--- src/rtl/seven_seg_decoder.sv ---
// Registered hex/BCD to seven-segment decoder for one display digit.
// Latency 1 cycle; en=0 holds outputs (no backpressure, no handshake).
module seven_seg_decoder #(
  parameter bit ACTIVE_LOW = 1'b0,
  parameter bit HEX_EN     = 1'b1
) (
  input  logic       clk,
  input  logic       rst_n,
  input  logic       en,
  input  logic [3:0] in,
  input  logic       blank,
  input  logic       lamp_test,
  input  logic       dp_in,
  output logic [6:0] seg,
  output logic       dp,
  output logic       valid
);

  localparam logic [6:0] SEG_ALL  = 7'h7F;
  localparam logic [6:0] SEG_NONE = 7'h00;
  localparam logic [6:0] SEG_DASH = 7'h40;

  // Output-pin values meaning "everything dark" for the chosen polarity.
  localparam logic [6:0] SEG_OFF = ACTIVE_LOW ? 7'h7F : 7'h00;
  localparam logic       DP_OFF  = ACTIVE_LOW;

  logic [6:0] glyph;
  logic [6:0] seg_hi;
  logic       dp_hi;
  logic       valid_nxt;

  always_comb begin
    glyph = SEG_DASH;
    case (in)
      4'h0: glyph = 7'h3F;
      4'h1: glyph = 7'h06;
      4'h2: glyph = 7'h5B;
      4'h3: glyph = 7'h4F;
      4'h4: glyph = 7'h66;
      4'h5: glyph = 7'h6D;
      4'h6: glyph = 7'h7D;
      4'h7: glyph = 7'h07;
      4'h8: glyph = 7'h7F;
      4'h9: glyph = 7'h6F;
      4'hA: glyph = HEX_EN ? 7'h77 : SEG_DASH;
      4'hB: glyph = HEX_EN ? 7'h7C : SEG_DASH;
      4'hC: glyph = HEX_EN ? 7'h39 : SEG_DASH;
      4'hD: glyph = HEX_EN ? 7'h5E : SEG_DASH;
      4'hE: glyph = HEX_EN ? 7'h79 : SEG_DASH;
      4'hF: glyph = HEX_EN ? 7'h71 : SEG_DASH;
      default: glyph = SEG_DASH;
    endcase
  end

  // Lamp test beats blank, blank beats normal decode; all in active-high form.
  always_comb begin
    seg_hi    = glyph;
    dp_hi     = dp_in;
    valid_nxt = (in <= 4'd9);
    if (lamp_test) begin
      seg_hi    = SEG_ALL;
      dp_hi     = 1'b1;
      valid_nxt = 1'b0;
    end else if (blank) begin
      seg_hi    = SEG_NONE;
      dp_hi     = 1'b0;
      valid_nxt = 1'b0;
    end
  end

  always_ff @(posedge clk) begin
    if (!rst_n) begin
      seg   <= SEG_OFF;
      dp    <= DP_OFF;
      valid <= 1'b0;
    end else if (en) begin
      seg   <= seg_hi ^ {7{ACTIVE_LOW}};
      dp    <= dp_hi ^ ACTIVE_LOW;
      valid <= valid_nxt;
    end
  end

endmodule

--- config.mk ---
export PLATFORM = asap7
export DESIGN_NAME = seven_seg_decoder
export DESIGN_NICKNAME = d
export VERILOG_FILES = /design/src/rtl/seven_seg_decoder.sv
export SDC_FILE = /design/constraint.sdc
export NUM_CORES = 1
export LEC_CHECK = 0
export BUFFER_PORTS_ARGS = -buffer_cell BUFx2_ASAP7_75t_R
export CAP_MARGIN = 20
export CORE_MARGIN = 1
export CORE_UTILIZATION = 51
export CORNER = BC
export CTS_CLUSTER_SIZE = 20
export DETAILED_ROUTE_END_ITERATION = 8
export HOLD_SLACK_MARGIN = 3.0
export PLACE_DENSITY = 0.86
export SLEW_MARGIN = 10
export SYNTH_ARGS = -nofsm -noshare
export SYNTH_HDL_FRONTEND = slang
export SYNTH_SLANG_ARGS = --single-unit
--- constraint.sdc ---
# times in ps, capacitances in fF
create_clock -name clk -period 420 [get_ports clk]
set_clock_uncertainty 15 [all_clocks]
set_input_delay 84 -clock clk [delete_from_list [all_inputs] [get_ports clk]]
set_output_delay 84 -clock clk [all_outputs]
set_load 0.5 [all_outputs]
==> impl_results.md, run 1 <==
- Status: finished, final reports clean
- RR Startpoint: dp
- 1st-iter DRT viols: 22
- Yosys top cell by area: DFFHQNx1
- Tot GR Track Use: between 5 and 6%
- Clock sink count: 9
- Routability Congestion: 0.476
- Critical Path Sink: seg[3]
- Leakage power: roughly 6.3 nW
- Global-route wire length before repair: 281 um
- Synth-to-layout area growth: 20.3%
- Flop-to-flop setup slack: between 300 and 400 ps
- Drt pass-1 iters: 3
- I/O pins: 19
- # nets final: approximately 110
- Post-synthesis sequential area ratio: a little over a quarter
- Worst EP arrival: 207 ps
- Total congestion overflow: 0
- Req. time, crit path: 426 ps
- Height of the die: 6.34 um
- Vias: 760
- Tot Pwr: 0.0859 mW
- Share of cells above drive strength 1: 44.7%
- Detailed Place HPWL: 130 um
- Period utilization: ~48%
- Crit-path max cell delay: approximately 30 ps
- Number of register bits inferred by synthesis: 9
- Longest Clk Path Bufs: 2
- Root Buffer: BUFx2
- Hold_buf cts: 0
- Wire per inst: roughly 1.2 um
- Finished Layout Cells: between 100 and 150
- Mapped Cells: 86
- CP Class: in -> reg
- Peak Freq: between 4 and 5 GHz
- Synth warnings: 1
- Final WL: 162 um
- RSZ-0062 raised after global routing: false
- Die X: 6.34 um
- Detail Route Antenna Nets: 0
- Seq pwr share: 42.3%
- Worst skew pair latency: 28 ps
- Core footprint: around 17 sq um
- Total negative slack: 0 ps
- # DRC: 0
- Synth cell types: 21
- Switching portion of total power: 29.3%
- Filler cells: between 100 and 150
- Critical Path End Type: register
- CP startpoint kind: input pin
- Crit path cell chain: BUFx2, AND2x2, AO21x1, AO221x1, OA211x2, NOR2x2
- CP Max Fanout: 12
- Setup crit start: in[0]
- Die ar.: between 40 and 50 sq um
- Sw Pwr: about 0.025 mW
- Final Cell Area: around 12 sq um
- Max_cap viols: 0
- CTS tree: built
- I/O Buffers: 18
- Vias per cell: between 5 and 6
- Number of diodes: 0
- Pins Over Slew Limit: 0
- Placed Cells: 129
- Setup-failing EPs final: 0
- WL M2: approximately 60 um
- Worst min-delay path category: reg -> reg
- CP max stage cell: OA211x2
- R2r worst-path depth: 3
- Synth Net Count: 96
- Largest net degree at the start of global routing: 14
- Clock network fraction of design power: approximately 28%
- Syn avg cell area: ~0.11 sq um
- Yosys top cell area share: 27.3%
- Peak VDD IR: ~1.8 mV
- Placed Instance Area: between 10 and 15 sq um
- Power Internal: 0.0608 mW
- Post-CTS setup buffers: 0
- Final Hold Viols: 0
- Area contributors post-synth: DFFHQNx1 27%, OA21x2 12%, AO21x1 8.2%
- Worst slew pin tran: 48.9 ps
- Number of global-route vias before repair: slightly above 700
- M3 routed WL: between 70 and 80 um
- Worst r2r dst: dp
- Synthesized area: around 9.6 sq um
- Pwr/cell area: around 7400 nW/um^2
- Post-CTS Resized: 0
- M4 routed WL: 14 um
- Comb pwr share: 29.8%
- Min Tclk post-route: approximately 200 ps
- CTS H-tree lvls: 1
- TritonCTS Buffers: 3
- Slew HR: 84.7%
- Row count: 15
- CTS clock-pin slew for the worst setup and hold paths: between 10 and 15 ps
- Initial Utilization: roughly 56%
## synth_stat cells
master,count
INVx2,2
BUFx2,2
AO221x1,2
AO21x1,9
AND3x1,2
OA211x2,4
DFFHQNx1,9
BUFx3,1
OA21x2,11
NAND2x1,4
OAI21x1,4
XNOR2x2,1
OR3x1,1
NOR2x2,1
OR4x1,3
BUFx6f,2
INVx1,15
XOR2x2,1
AND2x2,4
AOI21x1,4
NOR2x1,4
## how the worst min path moves through the flow
stage	start	end	slack, ps	cells past startpoint
final	seg[1]	seg[1]	34	2
after global routing	seg[5]	seg[5]	35	2
after CTS	seg[1]	seg[1]	34	2
after detailed placement	seg[1]	seg[1]	34	2
after global placement	seg[5]	seg[5]	33	2
after floorplan	seg[5]	seg[5]	33	2
## kinds of logic (layout without fill, tap and decap cells)
| logic type | after synthesis | after routing | synth area share [%] |
|---|---|---|---|
| AO/OA/AOI/OAI | 34 | 34 | 37.5 |
| flip-flops | 9 | 9 | 27.3 |
| AND/OR/NAND/NOR | 19 | 19 | 18.4 |
| buffers and inverters | 22 | 39 | 13.5 |
| XOR/XNOR | 2 | 2 | 3.34 |
## metrics by stage
step / utilization [%] / setup WS, ps / hold WS, ps
5_1_grt: 66.9 / 217 / 35.3
2_1_floorplan: - / 215 / 32.6
6_report: 66.9 / 219 / 34.0
3_5_place_dp: 65.2 / 183 / 33.7
4_1_cts: 66.9 / 220 / 34.2
3_3_place_gp: 65.2 / 185 / 33.4
## state kept, by name, summed over array words and instances (netlist names)
| register | count |
|---|---|
| seg | 7 |
| dp | 1 |
| valid | 1 |
## final cells by class
cell class | count | area (sq um) | area share [%]
Inverter | 17 | 0.773 | 6.68
Multi-Input combinational cell | 55 | 5.69 | 49.2
Timing Repair Buffer | 18 | 1.31 | 11.3
Clock buffer | 4 | 0.292 | 2.52
Sequential cell | 9 | 2.62 | 22.7
Tap cell | 30 | 0.875 | 7.57
## per-layer routing
layer,track usage [%],part of all wire (%),vias up
M1,-,-,320
M2,11.1,37,384
M3,8.99,46,43
M4,1.75,8.6,13
M5,3.90,7.4,0
M6,0,0,0
M7,0,0,-
## placed cells by master, fill, tap and decap left out, types with 3 or more instances in the layout
cell and instances:
NAND2x1 4, AND2x2 4, DFFHQNx1 9, NOR2x1 4
OAI21x1 4, OA211x2 4, OA21x2 11, AOI21x1 4
BUFx2 22, INVx1 15, AO21x1 9, OR4x1 3
## critical path, delay by kind of cell
family | cells | cell delay [ps]
buffers and inverters | 1 | 24
AOI/OAI and AO/OA | 3 | 66
and+or+nand+nor | 2 | 32
## power by group through the flow
stage	Clock, mW	Combinational [mW]	Sequential [mW]
global route	0.0257	0.0268	0.0364
global placement	0	0.0255	0.0372
floorplan	0	0.0206	0.0371
finish	0.0239	0.0256	0.0363
detailed placement	0	0.0257	0.0373
CTS	0.0240	0.0258	0.0363
Power figures use the tool's default switching activity.
==> run 2: changes to the inputs <==
--- a/config.mk
+++ b/config.mk
@@ -8,12 +8,12 @@
 export BUFFER_PORTS_ARGS = -buffer_cell BUFx2_ASAP7_75t_R
 export CAP_MARGIN = 20
 export CORE_MARGIN = 1
-export CORE_UTILIZATION = 51
+export CORE_UTILIZATION = 47
 export CORNER = BC
 export CTS_CLUSTER_SIZE = 20
 export DETAILED_ROUTE_END_ITERATION = 8
 export HOLD_SLACK_MARGIN = 3.0
-export PLACE_DENSITY = 0.86
+export PLACE_DENSITY = 0.83
 export SLEW_MARGIN = 10
 export SYNTH_ARGS = -nofsm -noshare
 export SYNTH_HDL_FRONTEND = slang
==> constraint.sdc (replaced) <==
# times in ps, capacitances in fF
create_clock -name clk -period 182 [get_ports clk]
set_clock_uncertainty 15 [all_clocks]
set_input_delay 36.4 -clock clk [delete_from_list [all_inputs] [get_ports clk]]
set_output_delay 36.4 -clock clk [all_outputs]
set_load 0.5 [all_outputs]
==> run 2 against run 1 <==
Effect of this change:
- setup slack got worse by 180 ps
- sequential share of layout area decreased by 0.77 points
- critical path depth unchanged
- die area increased by 5.8%
- global-route usage increased by 0.36 points
- largest cell class unchanged
- highest routed layer unchanged
==> impl_results.md, run 2 (same netlist as run 1, synthesis figures left out) <==
- Status: finished, final reports clean
- Initial Utilization: 49.6% (-6.0 points)
- TritonCTS Buffers: 3 (unchanged)
- Sw Pwr: 0.0578 mW (+130%)
- Flop-to-flop setup slack: 85 ps (-238 ps)
- Root Buffer: BUFx2
- Commonest non-fill, non-tap cells in the layout: 22 x BUFx2, 15 x INVx1, 11 x OA21x2, 9 x AO21x1, 9 x DFFHQNx1
- Hold_buf cts: 0 (unchanged)
- Comb pwr share: 30.8% (+1.0 points)
- Req. time, crit path: 192 ps (-234 ps)
- # DRC: 0 (unchanged)
- Worst slew pin tran: 46.4 ps (-2.51 ps)
- Die X: 6.52 um (+2.9%)
- Peak Freq: 6.96 GHz
- Most common cell after layout, fill and taps aside: BUFx2
- CP max stage cell: OR4x1
- Critical Path End Type: register
- WL M2: 69 um (+15%)
- R2r worst-path depth: 3 (unchanged)
- Global-route M4 utilization: 1.40% (-0.35 points)
- M2 usage: 11.8% (+0.66 points)
- Min Tclk post-route: ~140 ps
- Finished Layout Cells: 139 (+4.5%)
- Worst min-delay path category: in -> reg
- Detailed Place HPWL: 141 um (+9.0%)
- Pins Over Slew Limit: 0 (unchanged)
- Detail Route Antenna Nets: 0 (unchanged)
- Post-CTS setup buffers: 0 (unchanged)
- Peak VDD IR: 4.64 mV (+150%)
- CP bufs+invs: 3 (+2)
- CP startpoint kind: input pin
- Crit path cell chain: BUFx2, BUFx3, INVx2, OR4x1, OA211x2, OA21x2
- Seq pwr share: 41.9% (-0.4 points)
- Core footprint: 19.4 sq um (+12%)
- CTS H-tree lvls: 1 (unchanged)
- CTS tree: built
- I/O pins: 19 (unchanged)
- CP Max Fanout: 8 (-4)
- Total congestion overflow: 0 (unchanged)
- Switching portion of total power: 28.9% (-0.38 points)
- Clock sink count: 9 (unchanged)
- Leakage power: 6.60 nW (+4.1%)
- Final worst slack: 38.4 ps (-180 ps)
- Delay-heaviest family, CP: buffers and inverters
- Registers with the most flip-flops: seg: 7 flops, dp: 1 flops, valid: 1 flops
- Clock network fraction of design power: 27.3% (-0.6 points)
- Die ar.: 42.5 sq um (+5.8%)
- Final Cell Area: 12.0 sq um (+3.5%)
- Placed Cells: 135 (+4.7%)
- Max reg flops: 7 (unchanged)
- Vias: 742 (-2.4%)
- Row count: 16 (+1)
- Routability Congestion: 0.458 (-3.8%)
- Power Internal: 0.142 mW (+130%)
- Height of the die: 6.52 um (+2.9%)
- Number of diodes: 0 (unchanged)
- Share of cells above drive strength 1: 46.7% (+2.1 points)
- Worst r2r dst: dp
- CTS clock-pin slew for the worst setup and hold paths: 13 ps (about the same)
- Final Hold Viols: 0 (unchanged)
- Period utilization: between 70 and 80%
- M4 routed WL: 8 um (-43%)
- Final WL: 163 um (+0.62%)
- Tot GR Track Use: 5.55% (+0.36 points)
- I/O Buffers: 18 (unchanged)
- Crit-path max cell delay: 26 ps (-3 ps)
- RSZ-0062 raised after global routing: false
- Wire per inst: 1.17 um (-3.7%)
- Critical Path Sink: seg[6]
- Largest net degree at the start of global routing: 12 (-2)
- Number of stages on the worst setup path: 6 (unchanged)
- Setup crit start: in[2]
- # nets final: 118 (+3.5%)
- Place WS: 6.75 ps (-176 ps)
- Worst skew pair latency: 28 ps (about the same)
- Placed Instance Area: 11.7 sq um (+3.6%)
- Pwr/cell area: 16,700 nW/um^2 (+130%)
- Drt pass-1 iters: 4 (+1)
- Setup-failing EPs final: 0 (unchanged)
- CP Class: in -> reg
- Filler cells: 111 (-5.9%)
- Total negative slack: 0 ps (unchanged)
- Max_cap viols: 0 (unchanged)
- 1st-iter DRT viols: 30 (+36%)
- Slew HR: 85.5% (+0.78 points)
- Vias per cell: 5.34 (-6.6%)
- Number of global-route vias before repair: 755 (+5.7%)
- Gr busiest metal: M2
- GR Layer Usage M3: 10.4% (+1.4 points)
- RR Startpoint: dp
- M3 routed WL: 76 um (+2.7%)
- Worst EP arrival: 153 ps (-54 ps)
- Global-route wire length before repair: 301 um (+7.1%)
- Synth-to-layout area growth: 24.6%
- Longest Clk Path Bufs: 2 (unchanged)
- Post-CTS Resized: 0 (unchanged)
- Top reg by flops: seg
-- run 2: cell types whose count changed in the layout (fill, tap and decap cells not counted), sizes merged --
cell and change:
BUF +4
-- run 2: per-stage QoR --
| stage | total power, mW | hold slack [ps] | util (%) |
|---|---|---|---|
| 2_1_floorplan | 0.133 | 21.6 | - |
| 3_3_place_gp | 0.147 | 33.6 | 60.3 |
| 3_5_place_dp | 0.148 | 34.4 | 60.3 |
| 4_1_cts | 0.201 | 11.0 | 61.8 |
| 5_1_grt | 0.206 | 11.9 | 61.8 |
| 6_report | 0.200 | 11.1 | 61.8 |
-- run 2: power groups by stage --
stage          Clock (mW)  Sequential, mW  Combinational (mW)
3_3_place_gp            0          0.0859              0.0612
3_5_place_dp            0          0.0861              0.0621
5_1_grt            0.0570          0.0842              0.0650
6_report           0.0546          0.0839              0.0617
4_1_cts            0.0550          0.0839              0.0622
2_1_floorplan           0          0.0857              0.0475
-- run 2: layout make-up --
| class | instances | area, sq um | area share (%) |
|---|---|---|---|
| clock buffers | 4 | 0.292 | 2.44 |
| inverters | 17 | 0.773 | 6.46 |
| multi-input cells | 55 | 5.69 | 47.5 |
| repair buffers | 22 | 1.66 | 13.9 |
| flip-flops and latches | 9 | 2.62 | 21.9 |
| well taps | 32 | 0.933 | 7.80 |
-- run 2: worst min path at each step --
stage	startpoint	to	slack, ps	cells after the start
6_report	rst_n	valid	11	2
2_1_floorplan	rst_n	seg[0]	22	1
5_1_grt	rst_n	seg[0]	12	2
3_5_place_dp	seg[1]	seg[1]	34	2
3_3_place_gp	seg[5]	seg[5]	34	2
4_1_cts	rst_n	seg[0]	11	2
-- run 2: per-layer routing --
metal  vias to the layer above  share of wire (%)
M1                         328                  -
M2                         366                 42
M3                          38                 47
M4                          10                4.9
M5                           0                5.5
M6                           0                  0
M7                           -                  0
==> run 3: changes to the inputs <==
--- a/config.mk
+++ b/config.mk
@@ -8,12 +8,12 @@
 export BUFFER_PORTS_ARGS = -buffer_cell BUFx2_ASAP7_75t_R
 export CAP_MARGIN = 20
 export CORE_MARGIN = 1
-export CORE_UTILIZATION = 47
+export CORE_UTILIZATION = 51
 export CORNER = BC
 export CTS_CLUSTER_SIZE = 20
 export DETAILED_ROUTE_END_ITERATION = 8
 export HOLD_SLACK_MARGIN = 3.0
-export PLACE_DENSITY = 0.83
+export PLACE_DENSITY = 0.86
 export SLEW_MARGIN = 10
 export SYNTH_ARGS = -nofsm -noshare
 export SYNTH_HDL_FRONTEND = slang
==> constraint.sdc (replaced) <==
# times in ps, capacitances in fF
create_clock -name clk -period 145 [get_ports clk]
set_clock_uncertainty 15 [all_clocks]
set_input_delay 29 -clock clk [delete_from_list [all_inputs] [get_ports clk]]
set_output_delay 29 -clock clk [all_outputs]
set_load 0.5 [all_outputs]
==> run 3 against run 2 <==
Effect of this change:
- flip-flop and latch count unchanged
- critical endpoint is now valid
- critical path type is now reg -> out
- final cell count up 4.3%
- global-route usage up 0.44 points
- largest cell class unchanged
- register-to-register slack worse by 36 ps
==> impl_results.md, run 3 (same netlist as run 1, synthesis figures left out) <==
- CP max stage cell: DFFHQNx1
- Reg area: 2.62 sq um (unchanged)
- Final Cell Area: 12.8 sq um (+6.8%)
- Height of the die: 6.34 um (-2.8%)
- CP Class: reg -> out
- Final WL: 181 um (+11%)
- Req. time, crit path: 101 ps (-91 ps)
- Post-CTS Resized: 0 (unchanged)
- Core footprint: 17.3 sq um (-11%)
- Endpoint of the worst hold path: valid
- Row count: 15 (-1)
- Comb pwr share: 33.2% (+2.4 points)
- Global-route wire length before repair: 318 um (+5.6%)
- Worst skew pair latency: 28 ps (about the same)
- Hold Slack: 3.91 ps (-7.23 ps)
- Detailed Place HPWL: 155 um (+9.7%)
- Commonest non-fill, non-tap cells in the layout: 22 x BUFx2, 15 x INVx1, 11 x OA21x2, 10 x BUFx3
- Footprint of the multi-input gates: 5.74 sq um (+1.0%)
- Root Buffer: BUFx2
- RSZ-0062 raised after global routing: false
- Most common cell after layout, fill and taps aside: BUFx2
- Die ar.: 40.2 sq um (-5.5%)
- Critical Path End Type: primary output
- CTS clock-pin slew for the worst setup and hold paths: 13 ps (about the same)
- Min Tclk post-route: 135 ps
- Hold Startpoint: rst_n
- Max_cap viols: 0 (unchanged)
- TritonCTS Buffers: 3 (unchanged)
- Final Hold Viols: 0 (unchanged)
- Synth-to-layout area growth: 33.1%
- Vias: 802 (+8.1%)
- Tot GR Track Use: 5.99% (+0.44 points)
- Total congestion overflow: 0 (unchanged)
- Clock sink count: 9 (unchanged)
- Crit path cell chain: INVx1, BUFx2
- Die X: 6.34 um (-2.8%)
- WL M2: 66 um (-4.3%)
- Leakage power: 7.33 nW (+11%)
- Placed Instance Area: 12.5 sq um (+7.0%)
- Seq pwr share: 40.4% (-1.5 points)
- Status: finished, final reports clean
- CP Max Fanout: 2 (-6)
- # nets final: 126 (+6.8%)
- Wire per inst: 1.25 um (+6.4%)
- Initial Utilization: 55.6% (+6.0 points)
- Worst min-delay path category: in -> reg
- CP startpoint kind: register
- RR Startpoint: dp
- Sw Pwr: 0.0753 mW (+30%)
- M4 routed WL: 9 um (+13%)
- Clock network fraction of design power: 26.4% (-0.9 points)
- Pwr/cell area: 20,400 nW/um^2 (+22%)
- Registers with the most flip-flops: seg: 7 flops, dp: 1 flops, valid: 1 flops
- Slew HR: 89.9% (+4.4 points)
- I/O Buffers: 18 (unchanged)
- Max reg flops: 7 (unchanged)
- Period utilization: 92.9%
- CTS tree: built
- Worst r2r dst: dp
- M3 routed WL: 92 um (+21%)
- Peak Freq: 7.43 GHz
- Filler cells: 105 (-5.4%)
- Worst EP arrival: 91 ps (-63 ps)
- Number of diodes: 0 (unchanged)
- I/O pins: 19 (unchanged)
- Drt pass-1 iters: 2 (-2)
- Pins Over Slew Limit: 0 (unchanged)
- Share of cells above drive strength 1: 51.3% (+4.6 points)
- Detail Route Antenna Nets: 0 (unchanged)
- Peak VDD IR: 5.27 mV (+14%)
- Post-CTS setup buffers: 0 (unchanged)
- R2r worst-path depth: 3 (unchanged)
- Power Internal: 0.185 mW (+30%)
- Min-Delay Path Depth: 2 (unchanged)
- Number of global-route vias before repair: 784 (+3.8%)
- Largest net degree at the start of global routing: 10 (-2)
- Top reg by flops: seg
- 1st-iter DRT viols: 41 (+37%)
- Longest Clk Path Bufs: 2 (unchanged)
- Worst slew pin tran: 32.3 ps (-14.1 ps)
- # DRC: 0 (unchanged)
- CTS H-tree lvls: 1 (unchanged)
- Hold_buf cts: 0 (unchanged)
- Switching portion of total power: 28.9% (about the same)
- Flop-to-flop setup slack: 49 ps (-36 ps)
- Vias per cell: 5.53 (+3.6%)
- Routability Congestion: 0.459 (+0.15%)
- Setup-failing EPs final: 0 (unchanged)
- Crit-path max cell delay: 41 ps (+15 ps)
-- run 3: power by group through the flow --
stage               clock (mW)  combinational, mW  sequential, mW
floorplan                    0             0.0615           0.108
global placement             0             0.0853           0.108
detailed placement           0             0.0866           0.108
CTS                     0.0697             0.0868           0.105
global route            0.0734             0.0904           0.106
finish                  0.0687             0.0866           0.105
-- run 3: critical path, delay by kind of cell, from the launching register on --
family / cells / cell delay [ps]
buf+inv: 2 / 21
flops: 1 / 41
-- run 3: final cells by class --
cell class | instances | share of cell area (%)
Multi-Input combinational cell | 55 | 44.9
Sequential cell | 9 | 20.5
Timing Repair Buffer | 30 | 19.4
Tap cell | 30 | 6.84
Inverter | 17 | 6.04
Clock buffer | 4 | 2.28
-- run 3: worst max-delay path by stage --
stage | start | to | slack (ps) | cells past startpoint
floorplan | in[2] | seg[3] | -0.9 | 6
global placement | in[0] | seg[3] | -18 | 6
detailed placement | in[0] | seg[3] | -19 | 6
CTS | valid | valid | 10 | 2
global route | valid | valid | 6 | 2
finish | valid | valid | 10 | 2
-- run 3: stage by stage --
stage	setup WS (ps)	utilization [%]	power, mW	TNS [ps]	cells
floorplan	-0.902	-	0.169	-0.902	86
global placement	-17.5	72.3	0.193	-79.0	141
detailed placement	-19.1	72.3	0.195	-90.9	141
CTS	9.74	74.0	0.262	0	145
global route	6.46	74.0	0.269	0	145
finish	10.4	74.0	0.260	0	145
-- run 3: per-layer routing --
layer	vias up	GRT usage, %	share of wire [%]
M1	344	-	-
M2	405	11.8	36
M3	41	12.2	51
M4	12	1.34	5.0
M5	0	3.90	6.6
M6	0	0	0
M7	-	0	0
